===== src/rtl/dds_multiwave_if.sv =====
// Control, ROM and sample-output bundle of the multi-waveform DDS.
// master = control/key side (also hosts the sine ROM), slave = the DDS core.
interface dds_multiwave_if #(
    parameter int ACC_W  = 32,
    parameter int ADDR_W = 10,
    parameter int DATA_W = 8,
    parameter int AMP_W  = 8
);
    logic              en;
    logic              cfg_load;
    logic [ACC_W-1:0]  cfg_fword;
    logic [ADDR_W-1:0] cfg_pword;
    logic [1:0]        cfg_wave;
    logic [AMP_W:0]    cfg_amp;
    logic              phase_clr;
    logic              cfg_pending;
    logic [ADDR_W-1:0] rom_addr;
    logic [DATA_W-1:0] rom_q;
    logic              dds_valid;
    logic [DATA_W-1:0] dds_data;

    modport master (
        output en, cfg_load, cfg_fword, cfg_pword, cfg_wave, cfg_amp, phase_clr, rom_q,
        input  cfg_pending, rom_addr, dds_valid, dds_data
    );

    modport slave (
        input  en, cfg_load, cfg_fword, cfg_pword, cfg_wave, cfg_amp, phase_clr, rom_q,
        output cfg_pending, rom_addr, dds_valid, dds_data
    );
endinterface


===== src/rtl/dds_multiwave.sv =====
// Phase-accumulator DDS: sine (external ROM), square, triangle, saw with amplitude scaling.
// Latency: accumulator value -> dds_data 3 clk; dds_valid is en delayed 3 clk.
// No backpressure: free-running one sample per clk while en is high.
module dds_multiwave #(
    parameter int ACC_W       = 32,
    parameter int ADDR_W      = 10,
    parameter int DATA_W      = 8,
    parameter int AMP_W       = 8,
    parameter int SYNC_UPDATE = 1
) (
    input logic            clk,
    input logic            rst_n,
    dds_multiwave_if.slave dds
);
    localparam int PW = DATA_W + AMP_W + 3;
    localparam logic [AMP_W:0]        AMP_ONE  = {1'b1, {AMP_W{1'b0}}};
    localparam logic [DATA_W-1:0]     MID      = {1'b1, {(DATA_W-1){1'b0}}};
    localparam logic signed [PW-1:0]  LVL_MAX  = (PW'(1) <<< DATA_W) - PW'(1);
    localparam logic [1:0]            WAVE_SINE   = 2'd0;
    localparam logic [1:0]            WAVE_SQUARE = 2'd1;
    localparam logic [1:0]            WAVE_TRI    = 2'd2;
    localparam logic                  SYNC     = (SYNC_UPDATE != 0);

    logic [ACC_W-1:0]  r_acc;
    logic [ACC_W-1:0]  r_sh_fword, r_act_fword;
    logic [ADDR_W-1:0] r_sh_pword, r_act_pword;
    logic [1:0]        r_sh_wave,  r_act_wave;
    logic [AMP_W:0]    r_sh_amp,   r_act_amp;
    logic              r_pending;

    logic [ADDR_W-1:0] r_phase;
    logic [1:0]        r_wave1, r_wave2;
    logic [AMP_W:0]    r_amp1,  r_amp2;
    logic [DATA_W-1:0] r_samp2;
    logic              r_v1, r_v2, r_v3;
    logic [DATA_W-1:0] r_data;

    logic [ACC_W:0]    w_acc_sum;
    logic              w_run, w_wrap, w_apply;
    logic [AMP_W:0]    w_amp_sat;
    logic [ADDR_W-1:0] w_phase;
    logic [DATA_W-1:0] w_samp;
    logic [DATA_W-1:0] w_sample;
    logic signed [DATA_W:0] w_s;
    logic signed [PW-1:0]   w_prod, w_scaled, w_lvl;
    logic [DATA_W-1:0] w_clip;

    assign w_acc_sum = {1'b0, r_acc} + {1'b0, r_act_fword};
    assign w_run     = dds.en & ~dds.phase_clr;
    assign w_wrap    = w_run & w_acc_sum[ACC_W];
    assign w_amp_sat = (dds.cfg_amp > AMP_ONE) ? AMP_ONE : dds.cfg_amp;

    // A load landing on an apply event wins: the stale shadow is dropped, the new one waits.
    assign w_apply = r_pending & ~dds.cfg_load &
                     (~SYNC | w_wrap | ~dds.en | dds.phase_clr);

    always_ff @(posedge clk or negedge rst_n) begin
        if (!rst_n) begin
            r_acc <= '0;
        end else if (!w_run) begin
            r_acc <= '0;
        end else begin
            r_acc <= w_acc_sum[ACC_W-1:0];
        end
    end

    always_ff @(posedge clk or negedge rst_n) begin
        if (!rst_n) begin
            r_sh_fword  <= '0;
            r_sh_pword  <= '0;
            r_sh_wave   <= '0;
            r_sh_amp    <= '0;
            r_act_fword <= '0;
            r_act_pword <= '0;
            r_act_wave  <= '0;
            r_act_amp   <= '0;
            r_pending   <= 1'b0;
        end else begin
            if (w_apply) begin
                r_act_fword <= r_sh_fword;
                r_act_pword <= r_sh_pword;
                r_act_wave  <= r_sh_wave;
                r_act_amp   <= r_sh_amp;
            end
            if (dds.cfg_load) begin
                r_sh_fword <= dds.cfg_fword;
                r_sh_pword <= dds.cfg_pword;
                r_sh_wave  <= dds.cfg_wave;
                r_sh_amp   <= w_amp_sat;
                r_pending  <= 1'b1;
            end else if (w_apply) begin
                r_pending  <= 1'b0;
            end
        end
    end

    assign w_phase = r_acc[ACC_W-1 -: ADDR_W] + r_act_pword;

    always_ff @(posedge clk or negedge rst_n) begin
        if (!rst_n) begin
            r_phase <= '0;
            r_wave1 <= '0;
            r_amp1  <= '0;
            r_v1    <= 1'b0;
        end else begin
            r_phase <= w_phase;
            r_wave1 <= r_act_wave;
            r_amp1  <= r_act_amp;
            r_v1    <= dds.en;
        end
    end

    always_comb begin
        w_samp = '0;
        case (r_wave1)
            WAVE_SQUARE: w_samp = r_phase[ADDR_W-1] ? '0 : '1;
            WAVE_TRI:    w_samp = r_phase[ADDR_W-1] ? ~r_phase[ADDR_W-2 -: DATA_W]
                                                    :  r_phase[ADDR_W-2 -: DATA_W];
            WAVE_SINE:   w_samp = '0;
            default:     w_samp = r_phase[ADDR_W-1 -: DATA_W];
        endcase
    end

    always_ff @(posedge clk or negedge rst_n) begin
        if (!rst_n) begin
            r_samp2 <= '0;
            r_wave2 <= '0;
            r_amp2  <= '0;
            r_v2    <= 1'b0;
        end else begin
            r_samp2 <= w_samp;
            r_wave2 <= r_wave1;
            r_amp2  <= r_amp1;
            r_v2    <= r_v1;
        end
    end

    // The ROM answers one clk after rom_addr, i.e. in step with the stage-2 sample.
    assign w_sample = (r_wave2 == WAVE_SINE) ? dds.rom_q : r_samp2;
    assign w_s      = $signed({1'b0, w_sample} - {1'b0, MID});
    assign w_prod   = PW'(w_s) * PW'($signed({1'b0, r_amp2}));
    assign w_scaled = w_prod >>> AMP_W;
    assign w_lvl    = w_scaled + $signed(PW'(MID));

    always_comb begin
        w_clip = w_lvl[DATA_W-1:0];
        if (w_lvl[PW-1]) begin
            w_clip = '0;
        end else if (w_lvl > LVL_MAX) begin
            w_clip = '1;
        end
    end

    always_ff @(posedge clk or negedge rst_n) begin
        if (!rst_n) begin
            r_data <= '0;
            r_v3   <= 1'b0;
        end else begin
            r_data <= r_v2 ? w_clip : '0;
            r_v3   <= r_v2;
        end
    end

    assign dds.cfg_pending = r_pending;
    assign dds.rom_addr    = r_phase;
    assign dds.dds_valid   = r_v3;
    assign dds.dds_data    = r_data;
endmodule


===== src/flat_wrapper.sv =====
// flat-port wrapper written by rule: the top's interface ports become plain ports
module dds_multiwave_flat 
#(
    parameter int ACC_W       = 32,
    parameter int ADDR_W      = 10,
    parameter int DATA_W      = 8,
    parameter int AMP_W       = 8,
    parameter int SYNC_UPDATE = 1
)
  (clk, rst_n, dds_en, dds_cfg_load, dds_cfg_fword, dds_cfg_pword, dds_cfg_wave, dds_cfg_amp, dds_phase_clr, dds_rom_q, dds_cfg_pending, dds_rom_addr, dds_dds_valid, dds_dds_data);
  dds_multiwave_if #(.ACC_W(ACC_W), .ADDR_W(ADDR_W), .DATA_W(DATA_W), .AMP_W(AMP_W)) dds_i ();
  input logic clk;
  input logic rst_n;
  input wire logic [$bits(dds_i.en)-1:0] dds_en;
  input wire logic [$bits(dds_i.cfg_load)-1:0] dds_cfg_load;
  input wire logic [$bits(dds_i.cfg_fword)-1:0] dds_cfg_fword;
  input wire logic [$bits(dds_i.cfg_pword)-1:0] dds_cfg_pword;
  input wire logic [$bits(dds_i.cfg_wave)-1:0] dds_cfg_wave;
  input wire logic [$bits(dds_i.cfg_amp)-1:0] dds_cfg_amp;
  input wire logic [$bits(dds_i.phase_clr)-1:0] dds_phase_clr;
  input wire logic [$bits(dds_i.rom_q)-1:0] dds_rom_q;
  output wire logic [$bits(dds_i.cfg_pending)-1:0] dds_cfg_pending;
  output wire logic [$bits(dds_i.rom_addr)-1:0] dds_rom_addr;
  output wire logic [$bits(dds_i.dds_valid)-1:0] dds_dds_valid;
  output wire logic [$bits(dds_i.dds_data)-1:0] dds_dds_data;
  assign dds_i.en = dds_en;
  assign dds_i.cfg_load = dds_cfg_load;
  assign dds_i.cfg_fword = dds_cfg_fword;
  assign dds_i.cfg_pword = dds_cfg_pword;
  assign dds_i.cfg_wave = dds_cfg_wave;
  assign dds_i.cfg_amp = dds_cfg_amp;
  assign dds_i.phase_clr = dds_phase_clr;
  assign dds_i.rom_q = dds_rom_q;
  assign dds_cfg_pending = dds_i.cfg_pending;
  assign dds_rom_addr = dds_i.rom_addr;
  assign dds_dds_valid = dds_i.dds_valid;
  assign dds_dds_data = dds_i.dds_data;
  dds_multiwave #(.ACC_W(ACC_W), .ADDR_W(ADDR_W), .DATA_W(DATA_W), .AMP_W(AMP_W), .SYNC_UPDATE(SYNC_UPDATE)) u_core (.clk(clk), .rst_n(rst_n), .dds(dds_i));
endmodule

===== config.mk =====
export PLATFORM = ihp-sg13g2
export DESIGN_NAME = dds_multiwave_flat
export DESIGN_NICKNAME = d
export VERILOG_FILES = /design/src/rtl/dds_multiwave_if.sv /design/src/rtl/dds_multiwave.sv /design/src/flat_wrapper.sv
export SDC_FILE = /design/constraint.sdc
export NUM_CORES = 1
export LEC_CHECK = 0
export BUFFER_PORTS_ARGS = -buffer_cell sg13g2_buf_2
export CAP_MARGIN = 20
export CELL_PAD_IN_SITES_DETAIL_PLACEMENT = 1
export CELL_PAD_IN_SITES_GLOBAL_PLACEMENT = 2
export CORE_MARGIN = 20
export CORE_UTILIZATION = 41
export DETAILED_ROUTE_END_ITERATION = 8
export PLACE_DENSITY = 0.91
export SYNTH_ARGS = -nofsm -noshare
export SYNTH_HDL_FRONTEND = slang
export SYNTH_SLANG_ARGS = --single-unit

===== constraint.sdc =====
create_clock -name clk -period 3.85 [get_ports clk]
set_clock_uncertainty 0.15 [all_clocks]
set_input_delay 0.5775 -clock clk [delete_from_list [all_inputs] [get_ports clk]]
set_output_delay 0.5775 -clock clk [all_outputs]
set_load 0.02 [all_outputs]

==> reports/metrics.yaml, run 1 <==
status:
  status: "finished with violations"
  violations: "max-fanout violations"
critical_path:
  crit_path_max_incr_delay_ps: 270
  crit_fanout: 8
  start_kind: "flip-flop"
  worst_path_max_delay_cell: "or4_1"
  crit_arrival_ps: 3630
  path_cells: "or2_2, buf_2, mux2_2, nand2_1, xnor2_1, xor2_1, xnor2_1, mux2_1, or4_1, a21oi_2, nand4_1, a22oi_1, nand2_1, o21ai_1, a22oi_1, a21oi_1, xor2_1, a21o_1, a21oi_1"
  cp-end-kind: "flip-flop"
  path_class: "flip-flop to flip-flop"
  required_ps: 3940
clock_network:
  cts-root-buf: "buf_8"
  cts_tree: "built"
  postCtsHoldBufs: 0
  cts.sinks: 190
  htreeDepth: 5
  clk_latency_ps: 390
  clk_path_buf_depth: 3
  clkTransAtPathRegs_ps: 30
  cts-buffers-inserted: 49
yosys:
  ys_warn_count: 1
  synth_top_area_frac: 0.3838
  synth_flop_cell: "dfrbpq_1"
  syn_avg_cell_area_um2: 15.28
  synth_seq_cells: 190
  synth_common_cells: "190 x dfrbpq_1, 175 x nand2_1, 164 x mux2_1, 130 x nor2_1, 122 x o21ai_1"
  syn_inst: 1587
  synth_nets: 1653
  seq_area_frac_synth: 0.3838
  synth.most_common_cell: "dfrbpq_1"
  synth.area.top_cells: "dfrbpq_1 38%, mux2_1 12%, xnor2_1 6.9%"
  mappedNetlistArea_mm2: 0.02425
  yosys.area.top_type: "dfrbpq_1"
  ys_types: 34
place:
  place_inst: 1621
  io_buffers: 85
  finalWeightedCongestion: 0.5085
  dp_hpwl_um: 38300
  pre_cts_ws_ps: -18.00
  placed_cell_area_mm2: 0.02431
power_and_ir_drop:
  vdd_drop_max_v: 0.01021
  finalPower_mw: 10.06
  powerDensity_mw_per_mm2: 384.6
  clkPwrFrac: 0.182
  p_switching_mw: 3.554
  intPower_mw: 6.507
  p_seq_frac: 0.362
  p_comb_frac: 0.456
  switching_share: 0.3532
  p_leak_nw: 1965
final_layout:
  fillCellCount: 3983
  syn_to_final_growth_pct: 7.893
  layout.nets: 1771
  layout-drive-gt1-share: 0.1050
  stdcell_area_mm2: 0.02617
  final_cells: 1705
  fin_util: 0.4524
  antennaDiodeCount: 0
sta:
  worst_slack_ps: 311.1
  min_period_over_period: 0.9192
  whs_ps: 43.40
  max_slew_margin: 0.8728
  setup_violations: 0
  hold_viol: 0
  rsz0062_at_grt: "yes"
  drv_fanout: 1
  tightest_slew_ps: 318.8
  report.final.slew_viol_count: 0
  tns_ps: 0
  min_period_ps: 3539
  max_freq_ghz: 0.2826
routing:
  postRouteAntennaNets: 0
  wl_metal3_um: 20330
  routed_wl_um: 49410
  wl_per_cell_um: 28.98
  wl_metal4_um: 1166
  avgViaCountPerCell: 6.428
  drc: 0
  vias: 10960
  drtIter0Drc: 556
  first_pass_iters: 5
  wl_metal2_um: 27900
floorplanning:
  core_mm2: 0.05784
  die_y_um: 283.2
  die_area_mm2: 0.08021
  taps: 0
  row_count: 63
  pin_count: 86
  initial_core_util: 0.4193
  die_w_um: 283.2
global_routing:
  antenna_found_initial: 0
  grt_max_degree: 17
  gr-total-overflow: 0
  track_usage: 0.07975
  grt_pass1_wl_um: 77100
  grt_pass1_vias: 11385
job:
  drv_cap: 0
worst_hold_path:
  min_path_type: "flip-flop to flip-flop"
[logic make-up (layout without fill, tap and decap cells)]
family	Yosys count	in the layout	share of synthesized area
buffers and inverters	223	341	0.07819
xor gates and xnor gates	173	173	0.1036
muxes	164	164	0.1227
and+or+nand+nor	537	537	0.1852
AOI/OAI and AO/OA	300	300	0.1265
DFF	190	190	0.3838
[worst paths after layout]
| path | startpoint | end | slack, ps | cells past startpoint |
|---|---|---|---|---|
| min in group asynchronous | rst_n | u_core.r_sh_fword[18] | 330 | 1 |
| min reg2reg | u_core.r_amp1[4] | u_core.r_amp2[4] | 40 | 0 |
| min | u_core.r_amp1[4] | u_core.r_amp2[4] | 40 | 0 |
| max in group asynchronous | rst_n | u_core.r_act_amp[4] | 2180 | 6 |
| max reg2reg | u_core.r_wave2[0] | u_core.dds.dds_data[6] | 310 | 19 |
| max | u_core.r_wave2[0] | u_core.dds.dds_data[6] | 310 | 19 |
[timing repair]
action | 4_1_cts | 5_1_grt
gates resized for setup | 0 | 25
setup buffers | 0 | 33
setup endpoints to repair | 0 | 20
hold endpoints to repair | 0 | 0
[cells in the final DEF (no fill, tap or decap), types with 15 or more instances in the layout]
cell      instances
xor2_1           58
a22oi_1          34
inv_1            49
xnor2_1         115
buf_1           136
buf_16           16
nor3_1           21
o21ai_1         122
buf_2           105
nand2_1         174
or2_1            15
nor2b_1          23
dfrbpq_1        190
a221oi_1         26
a21oi_1          76
buf_8            33
mux2_1          161
nand3_1          45
and2_1           49
nor2_1          129
nand2b_1         18
a21o_1           37
[layout make-up]
class | instances | area [um2] | area share
inverter | 47 | 255.8 | 0.009777
multi-input combinational | 1174 | 13120 | 0.5014
sequential | 190 | 9308 | 0.3557
timing repair buffer | 243 | 1969 | 0.07524
clock buffer | 49 | 1504 | 0.05749
clock inverter | 2 | 10.89 | 0.0004161
[registers in the layout, summed over array words and instances, names as in the netlist, 10 cells and up]
name and cells:
u_core.r_sh_pword 10, u_core.r_act_fword 32, u_core.r_acc 32, u_core.r_act_pword 10
u_core.dds.rom_addr 10, u_core.r_sh_fword 32
[critical path: cells and delay by family (launching register included)]
family          cells  cell delay, ps
buf+inv             1             150
flops               1             190
compound gates      7             880
simple gates        5             850
xor+xnor            4             790
mux                 2             390
[power groups by stage]
stage | clock (mW) | combinational [mW] | sequential, mW
2_1_floorplan | 0 | 3.70 | 3.47
3_3_place_gp | 0 | 4.17 | 3.64
3_5_place_dp | 0 | 4.33 | 3.66
4_1_cts | 1.87 | 4.36 | 3.64
5_1_grt | 1.97 | 5.08 | 3.69
6_report | 1.84 | 4.59 | 3.64
[layer usage]
metal   global-route usage  vias to the layer above  part of all wire
Metal5                   0                        -           0.00026
Metal4            0.002251                        2             0.024
Metal3              0.1188                      175              0.41
Metal2              0.2077                     5067              0.56
Metal1                   -                     5716                 -
Power figures use the tool's default switching activity.
==> inputs of run 2 (changes only) <==
--- a/config.mk
+++ b/config.mk
@@ -9,6 +9,7 @@
 export CAP_MARGIN = 20
 export CELL_PAD_IN_SITES_DETAIL_PLACEMENT = 1
 export CELL_PAD_IN_SITES_GLOBAL_PLACEMENT = 2
+export CORE_ASPECT_RATIO = 1.1
 export CORE_MARGIN = 20
 export CORE_UTILIZATION = 41
 export DETAILED_ROUTE_END_ITERATION = 8
==> run 2 against run 1 <==
  * The flow still finishes with violations (max-fanout violations)
  * Global-route usage rose by 0.081 points
  * Via count fell by 0.73%
  * Cell count fell by 1.5%
  * Combinational power fell by 4%
  * Critical endpoint is now u_core.r_act_fword[18]
  * Largest cell class unchanged
  * Largest power group unchanged
  * Highest routed layer is now Metal4
==> reports/metrics.yaml, run 2 (same netlist as run 1, synthesis figures left out) <==
sta:
  tightest_slew_ps: 305.4  # was 318.8 ps
  min_period_over_period: 0.9276  # was 0.9192
  tns_ps: 0  # unchanged
  report.final.slew_viol_count: 0  # unchanged
  min_period_ps: 3571  # was 3539 ps
  setup_violations: 0  # unchanged
  worst_slack_ps: 278.8  # was 311.1 ps
  max_slew_margin: 0.8782  # was 0.8728
  rsz0062_at_grt: "yes"  # unchanged
  max_freq_ghz: 0.2800  # was 0.2826 GHz
  hold_viol: 0  # unchanged
  drv_fanout: 1  # unchanged
worst_hold_path:
  min_path_type: "flip-flop to flip-flop"  # unchanged
  min-delay-start: "u_core.r_amp1[0]"  # was u_core.r_amp1[4]
routing:
  postRouteAntennaNets: 0  # unchanged
  wl_per_cell_um: 29.13  # was 28.98 um
  routed_wl_um: 48930  # was 49410 um
  drtIter0Drc: 552  # was 556
  drc: 0  # unchanged
  avgViaCountPerCell: 6.476  # was 6.428
  first_pass_iters: 4  # was 5
  vias: 10880  # was 10960
power_and_ir_drop:
  p_leak_nw: 1972  # was 1965 nW
  vdd_drop_max_v: 0.005559  # was 0.01021 V
  powerDensity_mw_per_mm2: 381.0  # was 384.6 mW/mm2
critical_path:
  crit_arrival_ps: 3670  # was 3630 ps
  critPathLaunch: "u_core.r_act_fword[0]"  # was u_core.r_wave2[0]
  cp-end-kind: "flip-flop"  # unchanged
  r2r-start: "u_core.r_act_fword[0]"  # was u_core.r_wave2[0]
  path_class: "flip-flop to flip-flop"  # unchanged
  crit_fanout: 8  # unchanged
  start_kind: "flip-flop"  # unchanged
  required_ps: 3950  # was 3940 ps
floorplanning:
  core_mm2: 0.05772  # was 0.05784 mm2
  die_area_mm2: 0.08023  # was 0.08021 mm2
  row_count: 66  # was 63
  taps: 0  # unchanged
  die_y_um: 295.1  # was 283.2 um
  pin_count: 86  # unchanged
  initial_core_util: 0.4202  # was 0.4193
  die_w_um: 271.9  # was 283.2 um
final_layout:
  reg_top3: "u_core.r_acc (32), u_core.r_act_fword (32), u_core.r_sh_fword (32)"  # unchanged
  layout-drive-gt1-share: 0.1000  # was 0.1050
  mostFrequentLayoutCell: "dfrbpq_1"  # unchanged
  layout.nets: 1746  # was 1771
  layout_common_cells: "190 x dfrbpq_1, 175 x nand2_1, 162 x mux2_1"  # was 190 x dfrbpq_1, 174 x nand2_1, 161 x mux2_1
  antennaDiodeCount: 0  # unchanged
  syn_to_final_growth_pct: 7.070  # was 7.893%
place:
  finalWeightedCongestion: 0.5146  # was 0.5085
  io_buffers: 85  # unchanged
  dp_hpwl_um: 38030  # was 38300 um
  pre_cts_ws_ps: 27.28  # was -18.00 ps
clock_network:
  cts_tree: "built"  # unchanged
  htreeDepth: 5  # unchanged
  postCtsHoldBufs: 0  # unchanged
  clk_latency_ps: 380  # was 390 ps
  clk_path_buf_depth: 3  # unchanged
  cts-root-buf: "buf_8"  # unchanged
  clkTransAtPathRegs_ps: 30  # about the same
  cts.sinks: 190  # unchanged
  cts-buffers-inserted: 49  # unchanged
global_routing:
  grt_pass1_vias: 11373  # was 11385
  grt_pass1_wl_um: 76930  # was 77100 um
  gr-total-overflow: 0  # unchanged
  grt_max_degree: 17  # unchanged
  antenna_found_initial: 0  # unchanged
  track_usage: 0.08056  # was 0.07975
job:
  drv_cap: 0  # unchanged
status:
  violations: "max-fanout violations"  # unchanged
  status: "finished with violations"  # unchanged
-- run 2: cell count changes in the layout (fill, tap and decap cells not counted), moves of 3 or more --
cell     previous run  this run
buf_2             105       101
a21oi_1            76        79
a21oi_2             5         2
buf_8              33        36
buf_1             136       113
-- run 2: what timing repair did --
| action | 4_1_cts | 5_1_grt |
|---|---|---|
| setup buffers | 0 | 10 |
| gates resized for setup | 0 | 13 |
| setup endpoints to repair | 0 | 31 |
-- run 2: worst max-delay path, stage by stage (launching register included) --
cell,delay (ps)
dfrbpq_1,230
a21o_1,150
a221oi_1,110
or3_1,200
a21oi_1,190
o21ai_1,160
nand3_1,140
a22oi_1,100
nand2b_1,180
o21ai_1,250
a21o_1,230
nand2_1,70
nand3_1,70
a21oi_1,90
nor2_1,120
o21ai_1,90
and2_1,110
nor3_1,160
buf_8,140
buf_8,90
buf_1,190
mux2_1,220
-- run 2: area by class of cell --
class	instances	area, um2
Fill cell	3979	31750
Multi-Input combinational cell	1174	13070
Sequential cell	190	9308
Timing Repair Buffer	218	1822
Clock buffer	49	1504
Inverter	47	255.8
Clock inverter	2	10.89
-- run 2: power by group --
group | switching [mW] | internal (mW)
Clock | 0.612 | 1.23
Sequential | 0.342 | 3.30
Combinational | 2.51 | 1.89
-- run 2: routing by layer --
metal	wire, um	vias to the layer above	global-route usage
Metal1	-	5660	-
Metal2	27480	5037	0.2134
Metal3	19900	183	0.1172
Metal4	1547	0	0.002219
Metal5	0	-	0
-- run 2: stage by stage --
| stage | util | instances | hold WS, ps | instance area (um2) | power (mW) |
|---|---|---|---|---|---|
| after floorplan | - | 1587 | 33.58 | 24250 | 7.170 |
| after global placement | 0.4214 | 1619 | 34.12 | 24320 | 7.801 |
| after detailed placement | 0.4214 | 1619 | 34.77 | 24320 | 7.950 |
| after CTS | 0.4477 | 1670 | 42.43 | 25840 | 9.856 |
| after global routing | 0.4499 | 1680 | 46.19 | 25970 | 10.55 |
| final | 0.4499 | 1680 | 42.38 | 25970 | 9.893 |
-- run 2: worst paths after layout --
| path | end | slack [ps] | depth (start not counted) |
|---|---|---|---|
| worst max register to register | u_core.r_act_fword[18] | 280 | 21 |
| worst min-delay path | u_core.r_amp2[0] | 40 | 0 |
| min in group asynchronous | u_core.r_sh_pword[0] | 330 | 1 |
| worst max-delay path | u_core.r_act_fword[18] | 280 | 21 |
| worst min register to register | u_core.r_amp2[0] | 40 | 0 |
| max in group asynchronous | u_core.dds.dds_data[7] | 2370 | 5 |
==> inputs of run 3 (changes only) <==
--- a/config.mk
+++ b/config.mk
@@ -14,6 +14,7 @@
 export CORE_UTILIZATION = 41
 export DETAILED_ROUTE_END_ITERATION = 8
 export PLACE_DENSITY = 0.91
+export REMOVE_ABC_BUFFERS = 1
 export SYNTH_ARGS = -nofsm -noshare
 export SYNTH_HDL_FRONTEND = slang
 export SYNTH_SLANG_ARGS = --single-unit
==> run 3 against run 2 <==
  * The flow still finishes with violations (max-fanout violations)
  * Die area is the same
  * Cell area up 0.10%
  * Largest power group unchanged
  * Sequential share of layout area is essentially flat
  * Clock power hardly changed
  * Utilization is essentially flat
  * First-iteration DRC count decreased by 2.2%
==> reports/metrics.yaml, run 3 (same netlist as run 1, synthesis figures left out) <==
status:
  status: "finished with violations"  # unchanged
  violations: "max-fanout violations"  # unchanged
job:
  drv_cap: 0  # unchanged
place:
  finalWeightedCongestion: 0.5149  # was 0.5146
  dp_hpwl_um: 38510  # was 38030 um
  placed_cell_area_mm2: 0.02435  # was 0.02432 mm2
  place_inst: 1625  # was 1619
  io_buffers: 85  # unchanged
routing:
  first_pass_iters: 4  # unchanged
  drtIter0Drc: 540  # was 552
  avgViaCountPerCell: 6.509  # was 6.476
  routed_wl_um: 49320  # was 48930 um
  wl_per_cell_um: 29.20  # was 29.13 um
  wl_metal2_um: 28310  # was 27480 um
  postRouteAntennaNets: 0  # unchanged
  drc: 0  # unchanged
  wl_metal3_um: 19730  # was 19900 um
  wl_metal4_um: 1269  # was 1547 um
  vias: 10993  # was 10880
power_and_ir_drop:
  powerDensity_mw_per_mm2: 382.7  # was 381.0 mW/mm2
  vdd_drop_max_v: 0.005414  # was 0.005559 V
  p_leak_nw: 1973  # was 1972 nW
floorplanning:
  die_w_um: 271.9  # unchanged
  die_area_mm2: 0.08023  # unchanged
  initial_core_util: 0.4202  # unchanged
  pin_count: 86  # unchanged
  core_mm2: 0.05772  # unchanged
  die_y_um: 295.1  # unchanged
  taps: 0  # unchanged
  row_count: 66  # unchanged
clock_network:
  cts-buffers-inserted: 49  # unchanged
  cts-root-buf: "buf_8"  # unchanged
  clkTransAtPathRegs_ps: 30  # about the same
  postCtsHoldBufs: 0  # unchanged
  clk_latency_ps: 370  # was 380 ps
  cts_tree: "built"  # unchanged
  htreeDepth: 5  # unchanged
  cts.sinks: 190  # unchanged
  clk_path_buf_depth: 3  # unchanged
critical_path:
  crit_arrival_ps: 3710  # was 3670 ps
  start_kind: "flip-flop"  # unchanged
  cp-end-kind: "flip-flop"  # unchanged
  path_class: "flip-flop to flip-flop"  # unchanged
  required_ps: 3940  # was 3950 ps
  crit_fanout: 8  # unchanged
final_layout:
  layout.nets: 1755  # was 1746
  fillCellCount: 3965  # was 3979
  reg_top3: "u_core.r_acc (32), u_core.r_act_fword (32), u_core.r_sh_fword (32)"  # unchanged
  layout-drive-gt1-share: 0.09414  # was 0.1000
  syn_to_final_growth_pct: 7.182  # was 7.070%
  layout_common_cells: "189 x dfrbpq_1, 175 x nand2_1, 164 x mux2_1"  # was 190 x dfrbpq_1, 175 x nand2_1, 162 x mux2_1
  final_cells: 1689  # was 1680
  stdcell_area_mm2: 0.02599  # was 0.02597 mm2
  mostFrequentLayoutCell: "dfrbpq_1"  # unchanged
  antennaDiodeCount: 0  # unchanged
worst_hold_path:
  min_path_type: "flip-flop to flip-flop"  # unchanged
sta:
  min_period_ps: 3622  # was 3571 ps
  report.final.slew_viol_count: 0  # unchanged
  max_freq_ghz: 0.2761  # was 0.2800 GHz
  drv_fanout: 1  # unchanged
  min_period_over_period: 0.9408  # was 0.9276
  tightest_slew_ps: 323.3  # was 305.4 ps
  rsz0062_at_grt: "yes"  # unchanged
  max_slew_margin: 0.8711  # was 0.8782
  setup_violations: 0  # unchanged
  hold_viol: 0  # unchanged
global_routing:
  grt_pass1_wl_um: 76640  # was 76930 um
  track_usage: 0.08038  # was 0.08056
  grt_max_degree: 17  # unchanged
  antenna_found_initial: 0  # unchanged
  gr-total-overflow: 0  # unchanged
  grt_pass1_vias: 11242  # was 11373
## run 3: cell count changes in the layout (fill, tap and decap cells not counted), sizes merged
cell	before	now
buf	267	276
## run 3: cell type report
type                       instances  area, um2  area share
clock buffer                      49       1504     0.05787
timing repair buffer             227       1856     0.07141
multi-input combinational       1174      13060      0.5023
inverter                          47      255.8    0.009842
sequential                       190       9310      0.3582
clock inverter                     2      10.89   0.0004188
## run 3: path summary, 6_finish.rpt
kind / from / slack (ps) / end / cells after the start
max: u_core.r_amp2[3] / 230 / u_core.dds.dds_data[4] / 21
min: u_core.r_amp1[1] / 40 / u_core.r_amp2[1] / 0
max reg2reg: u_core.r_amp2[3] / 230 / u_core.dds.dds_data[4] / 21
min reg2reg: u_core.r_amp1[1] / 40 / u_core.r_amp2[1] / 0
max in group asynchronous: rst_n / 2260 / u_core.r_sh_wave[1] / 5
min in group asynchronous: rst_n / 320 / u_core.r_sh_fword[11] / 1
## run 3: per-stage QoR
step                      setup slack, ps  hold WS, ps  utilization  setup TNS, ps  power [mW]
after floorplan                     -1213        33.58            -         -64310       6.826
after global placement              145.3        33.58       0.4219              0       7.803
after detailed placement            31.66        34.77       0.4219              0       7.970
after CTS                           128.2        34.07       0.4482              0       9.872
after global routing               -34.62        39.45       0.4503         -61.88       10.59
final                               228.0        35.45       0.4503              0       9.949
## run 3: worst max-delay path: stages (launching register included)
cell	delay, ps
dfrbpq_1	250
buf_1	220
buf_2	160
nand2_1	60
mux2_1	160
xnor2_1	130
xnor2_1	150
nand2b_1	220
xnor2_1	200
buf_1	120
nand3_1	60
nand4_1	160
nor4_2	240
xnor2_1	190
a22oi_1	120
and3_1	110
a221oi_1	210
o21ai_1	110
nand2_2	70
xor2_1	170
o21ai_1	140
a21oi_1	110
## run 3: power by group
| part | internal [mW] | switching, mW |
|---|---|---|
| Sequential | 3.30 | 0.324 |
| Clock | 1.23 | 0.613 |
| Combinational | 1.91 | 2.56 |
## run 3: layer usage
| metal | track usage | vias up | part of all wire |
|---|---|---|---|
| Metal5 | 0 | - | 0 |
| Metal4 | 0.001786 | 0 | 0.026 |
| Metal3 | 0.1149 | 163 | 0.40 |
| Metal2 | 0.2159 | 5145 | 0.57 |
| Metal1 | - | 5685 | - |
## run 3: what timing repair did
item / CTS / global route
endpoints found under the setup margin: 0 / 50
gates resized for setup: 0 / 4
setup buffers: 0 / 13
